**config.mk**
```make
export PLATFORM = ihp-sg13g2
export DESIGN_NAME = impulse_monitor
export DESIGN_NICKNAME = d
export VERILOG_FILES = /design/src/rtl/impulse_monitor.sv
export SDC_FILE = /design/constraint.sdc
export NUM_CORES = 1
export LEC_CHECK = 0
export BUFFER_PORTS_ARGS = -buffer_cell sg13g2_buf_2
export CORE_MARGIN = 22
export CORE_UTILIZATION = 23
export DETAILED_ROUTE_END_ITERATION = 6
export MAX_ROUTING_LAYER = Metal4
export PLACE_DENSITY = 0.51
export SYNTH_ARGS = -nofsm -noshare
export SYNTH_HDL_FRONTEND = slang
export SYNTH_SLANG_ARGS = --single-unit
export TNS_END_PERCENT = 5
```
**constraint.sdc**
```tcl
create_clock -name clk -period 1.54 [get_ports clk]
set_input_delay 0.308 -clock clk [delete_from_list [all_inputs] [get_ports clk]]
set_output_delay 0.308 -clock clk [all_outputs]
set_load 0.005 [all_outputs]
```
**src/rtl/impulse_monitor.sv**
```systemverilog
// impulse_monitor
//   AXI-Stream sink that checks a periodic impulse train: exactly one
//   PULSE_VAL every PERIOD beats, zeros on every other beat. It hunts for the
//   first impulse, confirms LOCK_CNT impulses in a row at the expected spacing,
//   then reports lock, the phase at which lock was acquired, and counts
//   violations seen while locked.
//
// Ports
//   clk            in   clock, all logic on the rising edge
//   rst            in   synchronous reset, active-high
//   s_axis_tdata   in   [WIDTH-1:0] stream data
//   s_axis_tvalid  in   stream valid
//   s_axis_tready  out  stream ready, low only while rst is high
//   locked         out  impulse train tracked and confirmed
//   err            out  sticky, a violation occurred while locked
//   err_cnt        out  [CNT_W-1:0] violations while locked, saturating
//   impulse_cnt    out  [CNT_W-1:0] good impulses while locked, wrapping
//   pulse_phase    out  [$clog2(PERIOD)-1:0] beat index at which lock began
module impulse_monitor #(
  parameter int             WIDTH     = 16,
  parameter int             PERIOD    = 64,
  parameter logic [WIDTH-1:0] PULSE_VAL = WIDTH'(1),
  parameter int             LOCK_CNT  = 3,
  parameter int             CNT_W     = 16
) (
  input  logic                      clk,
  input  logic                      rst,
  input  logic [WIDTH-1:0]          s_axis_tdata,
  input  logic                      s_axis_tvalid,
  output logic                      s_axis_tready,
  output logic                      locked,
  output logic                      err,
  output logic [CNT_W-1:0]          err_cnt,
  output logic [CNT_W-1:0]          impulse_cnt,
  output logic [$clog2(PERIOD)-1:0] pulse_phase
);

  localparam int PH_W   = $clog2(PERIOD);
  localparam int GOOD_W = $clog2(LOCK_CNT + 1);
  localparam logic [PH_W-1:0]   LAST_IDX = PH_W'(PERIOD - 1);
  localparam logic [GOOD_W-1:0] GOOD_MAX = GOOD_W'(LOCK_CNT);

  typedef enum logic [1:0] {
    SEEK    = 2'd0,
    ACQUIRE = 2'd1,
    LOCKED  = 2'd2
  } state_t;

  state_t state_reg, state_next;

  logic [PH_W-1:0]   beat_idx_reg;
  logic [PH_W-1:0]   ph_reg;
  logic [GOOD_W-1:0] good_reg;
  logic [PH_W-1:0]   pulse_phase_reg;
  logic              locked_reg;
  logic              err_reg;
  logic [CNT_W-1:0]  err_cnt_reg;
  logic [CNT_W-1:0]  impulse_cnt_reg;

  logic              beat;
  logic              is_pulse;
  logic              slot;
  logic              slot_ok;
  logic [GOOD_W-1:0] good_inc;

  // Action strobes decoded from state and the current beat
  logic seek_hit;
  logic acq_good;
  logic acq_fail;
  logic lock_gain;
  logic locked_good;
  logic locked_bad;

  assign beat     = s_axis_tvalid & s_axis_tready;
  assign is_pulse = (s_axis_tdata == PULSE_VAL);
  assign slot     = (ph_reg == '0);
  // In the impulse slot only PULSE_VAL is legal; everywhere else only zero.
  assign slot_ok  = slot ? is_pulse : (s_axis_tdata == '0);
  assign good_inc = good_reg + GOOD_W'(1);

  // State register
  always_ff @(posedge clk) begin
    if (rst) begin
      state_reg <= SEEK;
    end else begin
      state_reg <= state_next;
    end
  end

  // Next-state logic
  always_comb begin
    state_next = state_reg;
    if (beat) begin
      case (state_reg)
        SEEK: begin
          if (is_pulse) begin
            state_next = (LOCK_CNT == 1) ? LOCKED : ACQUIRE;
          end
        end
        ACQUIRE: begin
          if (!slot_ok) begin
            state_next = SEEK;
          end else if (slot && (good_inc == GOOD_MAX)) begin
            state_next = LOCKED;
          end
        end
        LOCKED: begin
          if (!slot_ok) begin
            state_next = SEEK;
          end
        end
        default: state_next = SEEK;
      endcase
    end
  end

  // Output / action decode
  always_comb begin
    s_axis_tready = ~rst;
    seek_hit      = 1'b0;
    acq_good      = 1'b0;
    acq_fail      = 1'b0;
    lock_gain     = 1'b0;
    locked_good   = 1'b0;
    locked_bad    = 1'b0;
    if (beat) begin
      case (state_reg)
        SEEK:    seek_hit = is_pulse;
        ACQUIRE: begin
          acq_good  = slot && slot_ok;
          acq_fail  = !slot_ok;
          lock_gain = slot && slot_ok && (good_inc == GOOD_MAX);
        end
        LOCKED: begin
          locked_good = slot && slot_ok;
          locked_bad  = !slot_ok;
        end
        default: ;
      endcase
    end
  end

  // Datapath registers; everything advances only on accepted beats.
  always_ff @(posedge clk) begin
    if (rst) begin
      beat_idx_reg    <= '0;
      ph_reg          <= '0;
      good_reg        <= '0;
      pulse_phase_reg <= '0;
      locked_reg      <= 1'b0;
      err_reg         <= 1'b0;
      err_cnt_reg     <= '0;
      impulse_cnt_reg <= '0;
    end else if (beat) begin
      beat_idx_reg <= (beat_idx_reg == LAST_IDX) ? '0 : beat_idx_reg + PH_W'(1);

      if (seek_hit) begin
        // The hit beat itself is slot 0, so the following beat is slot 1.
        pulse_phase_reg <= beat_idx_reg;
        ph_reg          <= PH_W'(1);
        good_reg        <= GOOD_W'(1);
        locked_reg      <= (LOCK_CNT == 1);
      end else begin
        ph_reg <= (ph_reg == LAST_IDX) ? '0 : ph_reg + PH_W'(1);
      end

      if (acq_good) begin
        good_reg <= good_inc;
      end
      if (acq_fail) begin
        good_reg <= '0;
      end
      if (lock_gain) begin
        locked_reg <= 1'b1;
      end
      if (locked_good) begin
        impulse_cnt_reg <= impulse_cnt_reg + CNT_W'(1);
      end
      if (locked_bad) begin
        locked_reg <= 1'b0;
        err_reg    <= 1'b1;
        good_reg   <= '0;
        if (err_cnt_reg != '1) begin
          err_cnt_reg <= err_cnt_reg + CNT_W'(1);
        end
      end
    end
  end

  assign locked      = locked_reg;
  assign err         = err_reg;
  assign err_cnt     = err_cnt_reg;
  assign impulse_cnt = impulse_cnt_reg;
  assign pulse_phase = pulse_phase_reg;

endmodule
```
== Word-level counts from Yosys, hierarchy flattened ==
Cells that the tools add are included.
Word-level totals
  register bits after elaboration: 56
  input bits: 19
  output and inout bits: 41
  logic and storage cells: 70
Operators by class
  $add $sub $neg: 5
  equality and inequality tests: 10
  muxes and demuxes: 28
  bitwise operators: 2
  reduce and logical (&&, ||, !) cells: 16
Operators with widths (count)
  adder 16 x 1 -> 16 bit (second input constant): 2
  2-to-1 mux 6 bit: 3
  equality test 16 x 1 -> 1 bit (second input constant): 1
  zero test 16 bit: 1
  2-to-1 mux 1 bit: 16
  2-to-1 mux 2 bit: 8
  != test 16 bit (second input constant): 1
  adder 6 x 1 -> 6 bit (second input constant): 2
  equality test 6 bit (second input constant): 2
  AND reduction 2 bit: 5
  zero test 6 bit: 1
  case mux 2 bit (3 select lines): 1
  equality test 2 bit (second input constant): 2
  != test 2 bit (second input constant): 2
  AND reduction 4 bit: 1
  nonzero test 4 bit: 1
  logical AND 1 bit: 3
  != test 3 bit (second input constant): 1
  AND reduction 3 bit: 1
  nonzero test 3 bit: 1
  adder 2 x 1 -> 2 bit (second input constant): 1
  equality test 2 x 1 -> 1 bit (second input constant): 1
  zero test 2 bit: 1
  AND 1 bit: 1
  2 further kinds: 2

== Longest topological paths before layout ==
Gate-level depths: netlist of the first run.
  depth in word-level cells: 8
  depth in mapped cells: 7
  gate-level depth less buffers: 6

== Worst setup path before layout of the first run ==
Ideal clock, no wire load.
  path kind: input to register
  start: input s_axis_tdata[4]
  end: register impulse_cnt_reg[10], in the netlist impulse_cnt[10]
  library setup time: 0.122 ns
  arrival: 1.275 ns
  setup slack: 0.143 ns
  stages: 7
  path buffers: 1
  path through: nor4_1 > nand4_1 > buf_2 > nor4_2 > nand4_1 > xor2_1 > nor2_1
Between the ends
  cells in the longest elaborated chain, start to end: 6
  elaborated cells on any way between the ends: 7
  classes of those cells: eq/ne (1); mux (3); reduce/logical (3)
Ends and longest elaborated chain
  start: declaration: RTL line 28  | input logic [WIDTH-1:0] s_axis_tdata,
  equality test 16 x 1 -> 1 bit / zero test 16 bit (equally long branches): RTL line 75, 78
  2-to-1 mux 1 bit *: RTL line 78  | assign slot_ok = slot ? is_pulse : (s_axis_tdata == '0);
  logical AND 1 bit *: RTL line 135  | locked_good = slot && slot_ok;
  2-to-1 mux 1 bit *: RTL line 127  | case (state_reg)
  2-to-1 mux 1 bit *: RTL line 126  | if (beat) begin
  AND reduction 2 bit (no source line) *
  end signal: assignment: RTL line 177  | impulse_cnt_reg <= impulse_cnt_reg + CNT_W'(1);
  end: declaration: RTL line 58  | logic [CNT_W-1:0] impulse_cnt_reg;
Every way passes the cells marked *; elsewhere a longest branch is shown, timed or not.
A chain may end at the register's enable or synchronous reset.

== Worst setup path in the final report of the first run ==
  start: input s_axis_tdata[4]
  end: register good_reg[0]
Between the ends
  cells in the longest elaborated chain, start to end: 8
  elaborated cells on any way between the ends: 18
  classes of those cells: eq/ne (1); mux (12); reduce/logical (5)
Ends and longest elaborated chain
  equality test 16 x 1 -> 1 bit / zero test 16 bit (equally long branches): RTL line 75, 78
  2-to-1 mux 1 bit: RTL line 78
  logical AND 1 bit: RTL line 130  | acq_good = slot && slot_ok;
  2-to-1 mux 1 bit: RTL line 127
  2-to-1 mux 1 bit: RTL line 126
  2-to-1 mux 2 bit: RTL line 167  | if (acq_good) begin
  2-to-1 mux 2 bit: RTL line 170  | if (acq_fail) begin
  2-to-1 mux 2 bit: RTL line 179  | if (locked_bad) begin
  end signal: assignment: RTL line 168  | good_reg <= good_inc;
  end: declaration: RTL line 53  | logic [GOOD_W-1:0] good_reg;
Several ways; a longest one is shown, not always the timed one.

==> results of run 1 <==
[critical path, delay by kind of cell]
kind / cells / cell delay, ns
AOI/OAI and AO/OA: 2 / 0.40
buffers and inverters: 2 / 0.17
and+or+nand+nor: 4 / 0.60
[power breakdown]
part           internal (uW)  switching, uW
Combinational           37.6           64.1
Clock                    431            352
Sequential              1980           7.86
Total                   2450            424
[area by class of cell]
cell class                 instances  share of cell area, %
sequential                        56                   41.4
multi-input combinational        227                   35.5
timing repair buffer              90                   12.8
tie                               56                   6.13
clock buffer                       9                   3.20
inverter                          13                   1.07
[cells in the mapped netlist, drive strengths merged]
cell,count,area (sq um)
a22oi,1,10.8
tiehi,1,7.26
a21oi,16,145
and4,5,72.6
inv,13,70.8
a21o,3,38.1
nand4,9,98.0
buf,12,103
nand3b,2,25.4
dfrbpq,56,2740
mux2,8,145
nor2,41,298
and2,10,90.7
nand2b,7,63.5
or4,1,14.5
and3,2,25.4
or2,1,9.07
nor2b,6,54.4
xor2,16,232
nand2,22,160
o21ai,18,163
a221oi,2,29.0
nor3,12,109
or3,9,114
nor4,7,120
xnor2,13,189
nand3,16,145
[through the flow]
step | TNS [ns] | setup WS [ns] | power (uW) | hold WS [ns]
finish | 0 | 0.100 | 2870 | 0.298
global placement | -0.206 | -0.0224 | 2100 | 0.285
floorplan | 0 | 0.143 | 2070 | 0.278
detailed placement | -0.257 | -0.0521 | 2110 | 0.295
CTS | 0 | 0.0519 | 2910 | 0.305
global route | 0 | 0.00155 | 2980 | 0.329
[kinds of logic (layout without fill, tap and decap cells)]
logic type                count (synthesis)  count (layout)  share of synthesized area [%]
DFF                                      56              56                           52.0
other                                     1              56                          0.138
muxes                                     8               8                           2.75
AOI/OAI and AO/OA                        40              40                           7.32
and+or+nand+nor                         150             150                           26.5
buffers and inverters                    25             112                           3.30
xor gates and xnor gates                 29              29                           7.98
[per-layer routing]
| metal | vias to the layer above | global-route usage [%] | part of all wire (%) |
|---|---|---|---|
| Metal2 | 1024 | 9.03 | 53 |
| Metal3 | 34 | 6.36 | 47 |
| Metal1 | 1335 | - | - |
| Metal4 | 0 | 0 | 0.93 |
| Metal5 | - | - | 0 |
[worst max-delay path by stage]
| stage | end | slack [ns] | cells past startpoint |
|---|---|---|---|
| after floorplan | impulse_cnt[10]$_SDFFE_PP0P_ | 0.14 | 7 |
| after global placement | pulse_phase[4]$_SDFFE_PP0P_ | -0.02 | 8 |
| after detailed placement | impulse_cnt[10]$_SDFFE_PP0P_ | -0.05 | 9 |
| after CTS | impulse_cnt[15]$_SDFFE_PP0P_ | 0.05 | 7 |
| after global routing | err_cnt[7]$_SDFFE_PP0P_ | 0.002 | 7 |
| final | good_reg[0]$_SDFFE_PP0P_ | 0.10 | 8 |
==> results_dict.tcl, run 1 <==
set metrics [dict create \
    outcome "completed" \
    drt-total-wl_microns 10500 \
    instances_no_fill 451 \
    drcViolationCount 0 \
    critPathMaxFanout 5 \
    wl_metal4_microns 98 \
    grt_start_max_net_pins 9 \
    ir_drop_v 0.00320 \
    cp-end-kind "register" \
    clk_pin_slew_ns 0.03 \
    grt_pass1_wl_microns 16400 \
    hold_class "register to register" \
    finalCriticalPeriod_ns 1.44 \
    drt_pass1_iterations 4 \
    drv_cap 0 \
    max_clock_freq_ghz 0.695 \
    cts_setup_buffers 0 \
    crit_chain "buf_2 -> nor4_1 -> buf_1 -> and4_1 -> nand2_1 -> a221oi_1 -> nand2b_1 -> a221oi_1" \
    vias 2393 \
    wl_metal3_microns 4900 \
    taps 0 \
    relSlewSlack_pct 90.9 \
    worstReg2RegStart "ph_reg[2]$_SDFFE_PP0P_" \
    core_sq_mm 0.0223 \
    syn_inst 309 \
    rsz0062_at_grt "false" \
    cts_tree "done" \
    final_util_pct 29.8 \
    avgSynthCellArea_sq_um 17.1 \
    viasPerCell 5.31 \
    hold_start "err$_SDFFE_PP0P_" \
    period_share_pct 93.5 \
    gp_congestion 0.666 \
    ys_seq_area_share_pct 52.0 \
    grt_pass1_vias 2518 \
    mostFrequentLayoutCells "buf_2, dfrbpq_1, tiehi" \
    cts_sinks 56 \
    drtAntennaViolNets 0 \
    portBuffers 59 \
    path_class "input pin to register" \
    final_common_cell "buf_2" \
    dpl-instance-area_sq_mm 0.00639 \
    regToRegSetupSlack_ns 0.13 \
    die_y_microns 195 \
    cts_buffers 9 \
    start_kind "input pin" \
    p_per_area_mw_per_mm2 433 \
    finalSetupViolCount 0 \
    antenna-diode-count 0 \
    num-fill-cells 1519 \
    crit_path_start "s_axis_tdata[4]" \
    fin_nets 472 \
    clock_path_buffers 2 \
    antenna_found_initial 0 \
    dieWidth_microns 195 \
    multi_input_area_sq_mm 0.00235 \
    hold_buffers 0 \
    cp.required_ns 1.56 \
    worstMarginPinSlew_ns 0.228 \
    whs_endpoint "err$_SDFFE_PP0P_" \
    ff2ff_path_depth 8 \
    cts_resized 0 \
    reg2reg_to "err_cnt[1]$_SDFFE_PP0P_" \
    whs_path_depth 2 \
    seq_area_sq_mm 0.00274 \
    dieArea_sq_mm 0.0382 \
    drv_fanout 0 \
    final_area_sq_mm 0.00663 \
    placedCellCount 440 \
    critPathMaxStageDelay_ns 0.23 \
    grt.total_usage_pct 5.24 \
    htreeDepth 3 \
    drt-metal2-wl_microns 5540 \
    fin_worst_skew_ns 0.00429 \
    hold_viol 0 \
    drv_slew 0 \
    start_util_pct 23.7 \
    fp-row-count 39 \
    wire_per_inst_microns 23.4 \
    io_pins 60 \
    area_growth_pct 25.7 \
    crit_slowest_cell "a221oi_1" \
    final_layout_size_suffix_gt1_share_pct 18.0 \
    clk_latency_ns 0.18 \
    grt-ovfl-total 0 \
    cpMostUsedCell "a221oi_1" \
    post-dp-hpwl_microns 8510 \
    cts-root-buf "buf_8" \
    drt-initial-drc-count 107 \
    yosysWarningCount 1 \
    arrival_ns 1.46 \
    power_leakage_uw 0.998 \
    synth_cell_type_count 30 \
    synthesis.area_sq_mm 0.00528 \
    synth-seq-cells 56 \
]
Power figures use the tool's default switching activity.
==> run 2: changes to the inputs <==
Settings changed: BUFFER_PORTS_ARGS -buffer_cell sg13g2_buf_2 to not set, DONT_BUFFER_PORTS set to 1, PLACE_DENSITY 0.51 to 0.48.
==> run 2 against run 1 <==
  * Global-route usage decreased by 0.20 points
  * Register-to-register slack better by 0.02 ns
  * Utilization fell by 2.5 points
  * Count of clock-buffer cells in the layout unchanged
  * Worst hold slack worse by 0.10 ns
  * First-iteration DRC count fell by 22%
  * Fmax is 3.3% higher
  * Combinational power shrank 44%
  * Sequential power about the same
  * Clock skew barely moved
==> results_dict.tcl, run 2 (synthesis results as in run 1) <==
set metrics [dict create \
    grt_start_max_net_pins 51 \
    final_layout_size_suffix_gt1_share_pct 6.23 \
    cpMostUsedCell "nand3_1" \
    wire_per_inst_microns 26.0 \
    core_sq_mm 0.0223 \
    finalCriticalPeriod_ns 1.39 \
    drt-initial-drc-count 83 \
    hold_viol 0 \
    viasPerCell 5.49 \
    critPathMaxStageDelay_ns 0.22 \
    hold_class "input pin to register" \
    arrival_ns 1.45 \
    clockPowerShare_pct 27.9 \
    p_per_area_mw_per_mm2 468 \
    drt-total-wl_microns 10000 \
    crit_slowest_cell "nor4_2" \
    drv_cap 0 \
    htreeDepth 3 \
    cts_buffers 9 \
    grt.total_usage_pct 5.04 \
    fin_worst_skew_ns 0.00437 \
    fin_nets 406 \
    path_class "register to register" \
    area_growth_pct 14.9 \
    portBuffers 0 \
    post-dp-hpwl_microns 7590 \
    grt-ovfl-total 0 \
    finalSetupViolCount 0 \
    critical_path_buf_inv_count 3 \
    placedCellCount 373 \
    final_area_sq_mm 0.00606 \
    worstMarginPinSlew_ns 0.226 \
    p_total_uw 2840 \
    cts_tree "done" \
    power_leakage_uw 1.04 \
    pwr-share-seq_pct 70.1 \
    comb_power_share_pct 2.0 \
    gp_congestion 0.684 \
    vias 2112 \
    drv_fanout 0 \
    antenna-diode-count 0 \
    seq_area_sq_mm 0.00274 \
    reg2reg_to "err_cnt[10]$_SDFFE_PP0P_" \
    num-fill-cells 1491 \
    crit_chain "nor4_2 -> nand3_1 -> nand3_1 -> buf_4 -> nand3_1 -> buf_4 -> buf_8 -> or3_1 -> a21oi_1" \
    regToRegSetupSlack_ns 0.15 \
    critPathMaxFanout 8 \
    drv_slew 0 \
    mostFrequentLayoutCells "dfrbpq_1, tiehi, nor2_1" \
    grt_pass1_wl_microns 15400 \
    p_sw_uw 407 \
    whs_path_depth 1 \
    period_share_pct 90.5 \
    clock_path_buffers 2 \
    cts_sinks 56 \
    fp-row-count 39 \
    drtAntennaViolNets 0 \
    relSlewSlack_pct 91.0 \
    start_kind "register" \
    sw_frac_of_total_pct 14.3 \
    crit_family "simple AND/OR/NAND/NOR gates" \
    antenna_found_initial 0 \
    cts-root-buf "buf_8" \
    ff2ff_path_depth 9 \
    cp.required_ns 1.59 \
    io_pins 60 \
    rsz0062_at_grt "false" \
    grt_pass1_vias 2276 \
    clk_latency_ns 0.18 \
    whs_endpoint "impulse_cnt[7]$_SDFFE_PP0P_" \
    hold_start "rst" \
    dpl-instance-area_sq_mm 0.00581 \
    worstReg2RegStart "ph_reg[1]$_SDFFE_PP0P_" \
    internal_power_uw 2430 \
    dieArea_sq_mm 0.0382 \
    dieWidth_microns 195 \
    cp-end-kind "register" \
    drcViolationCount 0 \
    die_y_microns 195 \
    max_clock_freq_ghz 0.718 \
    outcome "completed" \
    drt_pass1_iterations 4 \
    multi_input_area_sq_mm 0.00236 \
    clk_pin_slew_ns 0.03 \
    taps 0 \
    ir_drop_v 0.00919 \
    finalSetupTns_ns 0 \
    start_util_pct 23.7 \
    instances_no_fill 385 \
]
## run 2: cell types whose count changed in the layout (fill, tap and decap cells not counted)
cell    delta
buf_8      +1
buf_1      -8
nor3_1     -1
buf_2     -58
nor3_2     +1
buf_4      -1
## run 2: worst max-delay path by stage
stage | startpoint | to | slack (ns) | cells past startpoint
floorplan | s_axis_tdata[4] | impulse_cnt[10]$_SDFFE_PP0P_ | 0.14 | 7
global placement | s_axis_tdata[4] | good_reg[0]$_SDFFE_PP0P_ | 0.03 | 8
detailed placement | s_axis_tdata[4] | good_reg[0]$_SDFFE_PP0P_ | 0.04 | 8
CTS | ph_reg[0]$_SDFFE_PP0P_ | err_cnt[10]$_SDFFE_PP0P_ | 0.07 | 8
global route | ph_reg[1]$_SDFFE_PP0P_ | err_cnt[11]$_SDFFE_PP0P_ | 0.02 | 9
finish | ph_reg[1]$_SDFFE_PP0P_ | err_cnt[10]$_SDFFE_PP0P_ | 0.15 | 9
## run 2: final cells by class
cell class / instances / share of cell area (%)
Inverter: 13 / 1.17
Multi-Input combinational cell: 227 / 38.9
Timing Repair Buffer: 24 / 4.49
Sequential cell: 56 / 45.2
Tie cell: 56 / 6.70
Clock buffer: 9 / 3.50
## run 2: power by group through the flow
stage / sequential, uW / combinational, uW / clock [uW]
2_1_floorplan: 2010 / 60.9 / 0
3_3_place_gp: 2010 / 56.3 / 0
3_5_place_dp: 2010 / 56.7 / 0
4_1_cts: 1990 / 57.1 / 828
5_1_grt: 1990 / 67.0 / 883
6_report: 1990 / 57.5 / 791
## run 2: metal layers
metal,track usage (%),vias up,routed length [microns]
Metal4,0,0,25
Metal3,6.47,8,4750
Metal2,8.22,899,5240
Metal1,-,1205,-
Metal5,-,-,0
## run 2: metrics by stage
step	setup slack (ns)	hold slack [ns]	utilization (%)
floorplan	0.143	0.278	-
global placement	0.0321	0.307	26.0
detailed placement	0.0351	0.311	26.0
CTS	0.0700	0.203	27.0
global route	0.0188	0.216	27.2
finish	0.147	0.194	27.2
## run 2: timing repair
item                                    CTS  global route
endpoints found under the setup margin    0            14
gates resized for setup                   0             2
endpoints found under the hold margin     0             0
hold buffers                              0             0
setup buffers                             0             3
==> run 3: changes to the inputs <==
Settings changed: CELL_PAD_IN_SITES_DETAIL_PLACEMENT set to 0, CELL_PAD_IN_SITES_GLOBAL_PLACEMENT set to 1, CTS_CLUSTER_SIZE set to 5, MAX_ROUTING_LAYER Metal4 to not set, PLACE_DENSITY 0.48 to 0.54.
==> run 3 against run 2 <==
  * Combinational power is 14% higher
  * Sequential power about the same
  * Clock skew shrank 0.00082 ns
  * Register-to-register slack about the same
  * Cell count increased by 1.0%
  * Power fell by 0.16%
  * Non-clock buffer count increased by 4
  * Worst hold slack lost 0.0025 ns
  * Sequential share of layout area shrank 0.068 points
  * Critical path depth decreased by 1
  * Fmax is essentially flat
  * Clock power fell by 1%
  * Largest cell class unchanged
  * Largest power group unchanged
==> results_dict.tcl, run 3 (synthesis results as in run 1) <==
set metrics [dict create \
    cts_buffers 9 \
    critPathMaxFanout 8 \
    drt-initial-drc-count 80 \
    drv_fanout 0 \
    start_kind "input pin" \
    crit_path_start "s_axis_tdata[4]" \
    arrival_ns 1.44 \
    dpl_worst_slack_ns -0.0481 \
    comb_power_share_pct 2.3 \
    post-dp-hpwl_microns 7760 \
    taps 0 \
    regToRegSetupSlack_ns 0.16 \
    clockPowerShare_pct 27.6 \
    portBuffers 0 \
    relSlewSlack_pct 91.5 \
    viasPerCell 5.69 \
    ff2ff_path_depth 7 \
    cp.required_ns 1.59 \
    grt-ovfl-total 0 \
    fin_nets 410 \
    finalSetupViolCount 0 \
    clock_path_buffers 2 \
    hold_viol 0 \
    clk_latency_ns 0.18 \
    mostFrequentLayoutCells "dfrbpq_1, tiehi, nor2_1" \
    gp_congestion 0.553 \
    layout_setup_ws_ns 0.148 \
    finalCriticalPeriod_ns 1.39 \
    drt_pass1_iterations 4 \
    grt_pass1_wl_microns 15900 \
    fp-row-count 39 \
    outcome "completed" \
    whs_path_depth 1 \
    path_class "input pin to register" \
    grt_start_max_net_pins 51 \
    worstMarginPinSlew_ns 0.212 \
    core_sq_mm 0.0223 \
    reg2reg_to "err_cnt[7]$_SDFFE_PP0P_" \
    final_area_sq_mm 0.00607 \
    drt-total-wl_microns 10200 \
    crit_chain "nor4_1 -> buf_1 -> and4_1 -> nand3_1 -> nand3_1 -> buf_8 -> nand3_1 -> o21ai_1" \
    ir_drop_v 0.00376 \
    htreeDepth 3 \
    antenna_found_initial 0 \
    drcViolationCount 0 \
    cts_sinks 56 \
    wl_metal4_microns 58 \
    hold_class "input pin to register" \
    final_layout_size_suffix_gt1_share_pct 5.66 \
    cp-end-kind "register" \
    dieArea_sq_mm 0.0382 \
    io_pins 60 \
    cpMostUsedCell "nand3_1" \
    num-fill-cells 1522 \
    drt-metal2-wl_microns 4860 \
    dieWidth_microns 195 \
    vias 2213 \
    critPathMaxStageDelay_ns 0.21 \
    rsz0062_at_grt "true" \
    cts-root-buf "buf_8" \
    cts_tree "done" \
    power_leakage_uw 1.03 \
    worstReg2RegStart "ph_reg[1]$_SDFFE_PP0P_" \
    p_sw_uw 399 \
    drv_slew 0 \
    internal_power_uw 2430 \
    period_share_pct 90.4 \
    fin_worst_skew_ns 0.00355 \
    area_growth_pct 15.1 \
    p_per_area_mw_per_mm2 466 \
    cts_resized 0 \
    sw_frac_of_total_pct 14.1 \
    clk_pin_slew_ns 0.03 \
    start_util_pct 23.7 \
    drv_cap 0 \
    wl_metal3_microns 5260 \
    antenna-diode-count 0 \
    max_clock_freq_ghz 0.718 \
    hold_buffers 0 \
    hold_start "rst" \
    pwr-share-seq_pct 70.1 \
    dpl-instance-area_sq_mm 0.00585 \
    grt.total_usage_pct 3.68 \
    grt_pass1_vias 2339 \
    die_y_microns 195 \
    crit_slowest_cell "nor4_1" \
    crit_end "err_cnt[0]$_SDFFE_PP0P_" \
    wire_per_inst_microns 26.2 \
    drtAntennaViolNets 0 \
]
[run 3: routing by layer]
metal,up-vias,GRT usage [%],share of wire (%)
Metal1,1211,-,-
Metal2,984,7.75,48
Metal3,18,7.00,52
Metal4,0,0,0.57
Metal5,-,0,0
[run 3: timing repair]
| action | 4_1_cts | 5_1_grt |
|---|---|---|
| setup endpoints to repair | 0 | 3 |
| setup buffers | 0 | 1 |
| endpoints found under the hold margin | 0 | 0 |
[run 3: cell type report]
cell class                 count  area (sq um)  share of cell area (%)
timing repair buffer          28           288                    4.75
multi-input combinational    227          2350                    38.7
sequential                    56          2740                    45.2
inverter                      13          70.8                    1.17
tie                           56           406                    6.69
clock buffer                   9           212                    3.50
[run 3: power by group through the flow]
stage | Combinational (uW) | Sequential, uW | Clock (uW)
3_5_place_dp | 64.3 | 2010 | 0
6_report | 65.5 | 1990 | 780
2_1_floorplan | 60.9 | 2010 | 0
4_1_cts | 64.7 | 1990 | 824
3_3_place_gp | 64.2 | 2010 | 0
5_1_grt | 75.1 | 1980 | 874
[run 3: worst min-delay path by stage]
stage | endpoint | slack, ns
floorplan | err$_SDFFE_PP0P_ | 0.28
global placement | good_reg[1]$_SDFFE_PP0P_ | 0.31
detailed placement | good_reg[1]$_SDFFE_PP0P_ | 0.31
CTS | beat_idx_reg[5]$_SDFFE_PP0P_ | 0.20
global route | beat_idx_reg[5]$_SDFFE_PP0P_ | 0.22
finish | beat_idx_reg[5]$_SDFFE_PP0P_ | 0.19
[run 3: worst max-delay path, delay by kind of cell]
kind / cells / cell delay [ns]
and+or+nand+nor: 5 / 0.86
AOI/OAI and AO/OA: 1 / 0.05
buffers and inverters: 2 / 0.24
[run 3: stage by stage]
| stage | total power [uW] | hold slack [ns] | setup TNS [ns] | cells | utilization [%] |
|---|---|---|---|---|---|
| after floorplan | 2070 | 0.278 | 0 | 364 | - |
| final | 2830 | 0.192 | 0 | 389 | 27.2 |
| after CTS | 2870 | 0.204 | 0 | 388 | 27.2 |
| after global routing | 2930 | 0.216 | -0.00437 | 389 | 27.2 |
| after detailed placement | 2070 | 0.309 | -0.334 | 379 | 26.2 |
| after global placement | 2070 | 0.307 | -0.0492 | 379 | 26.2 |
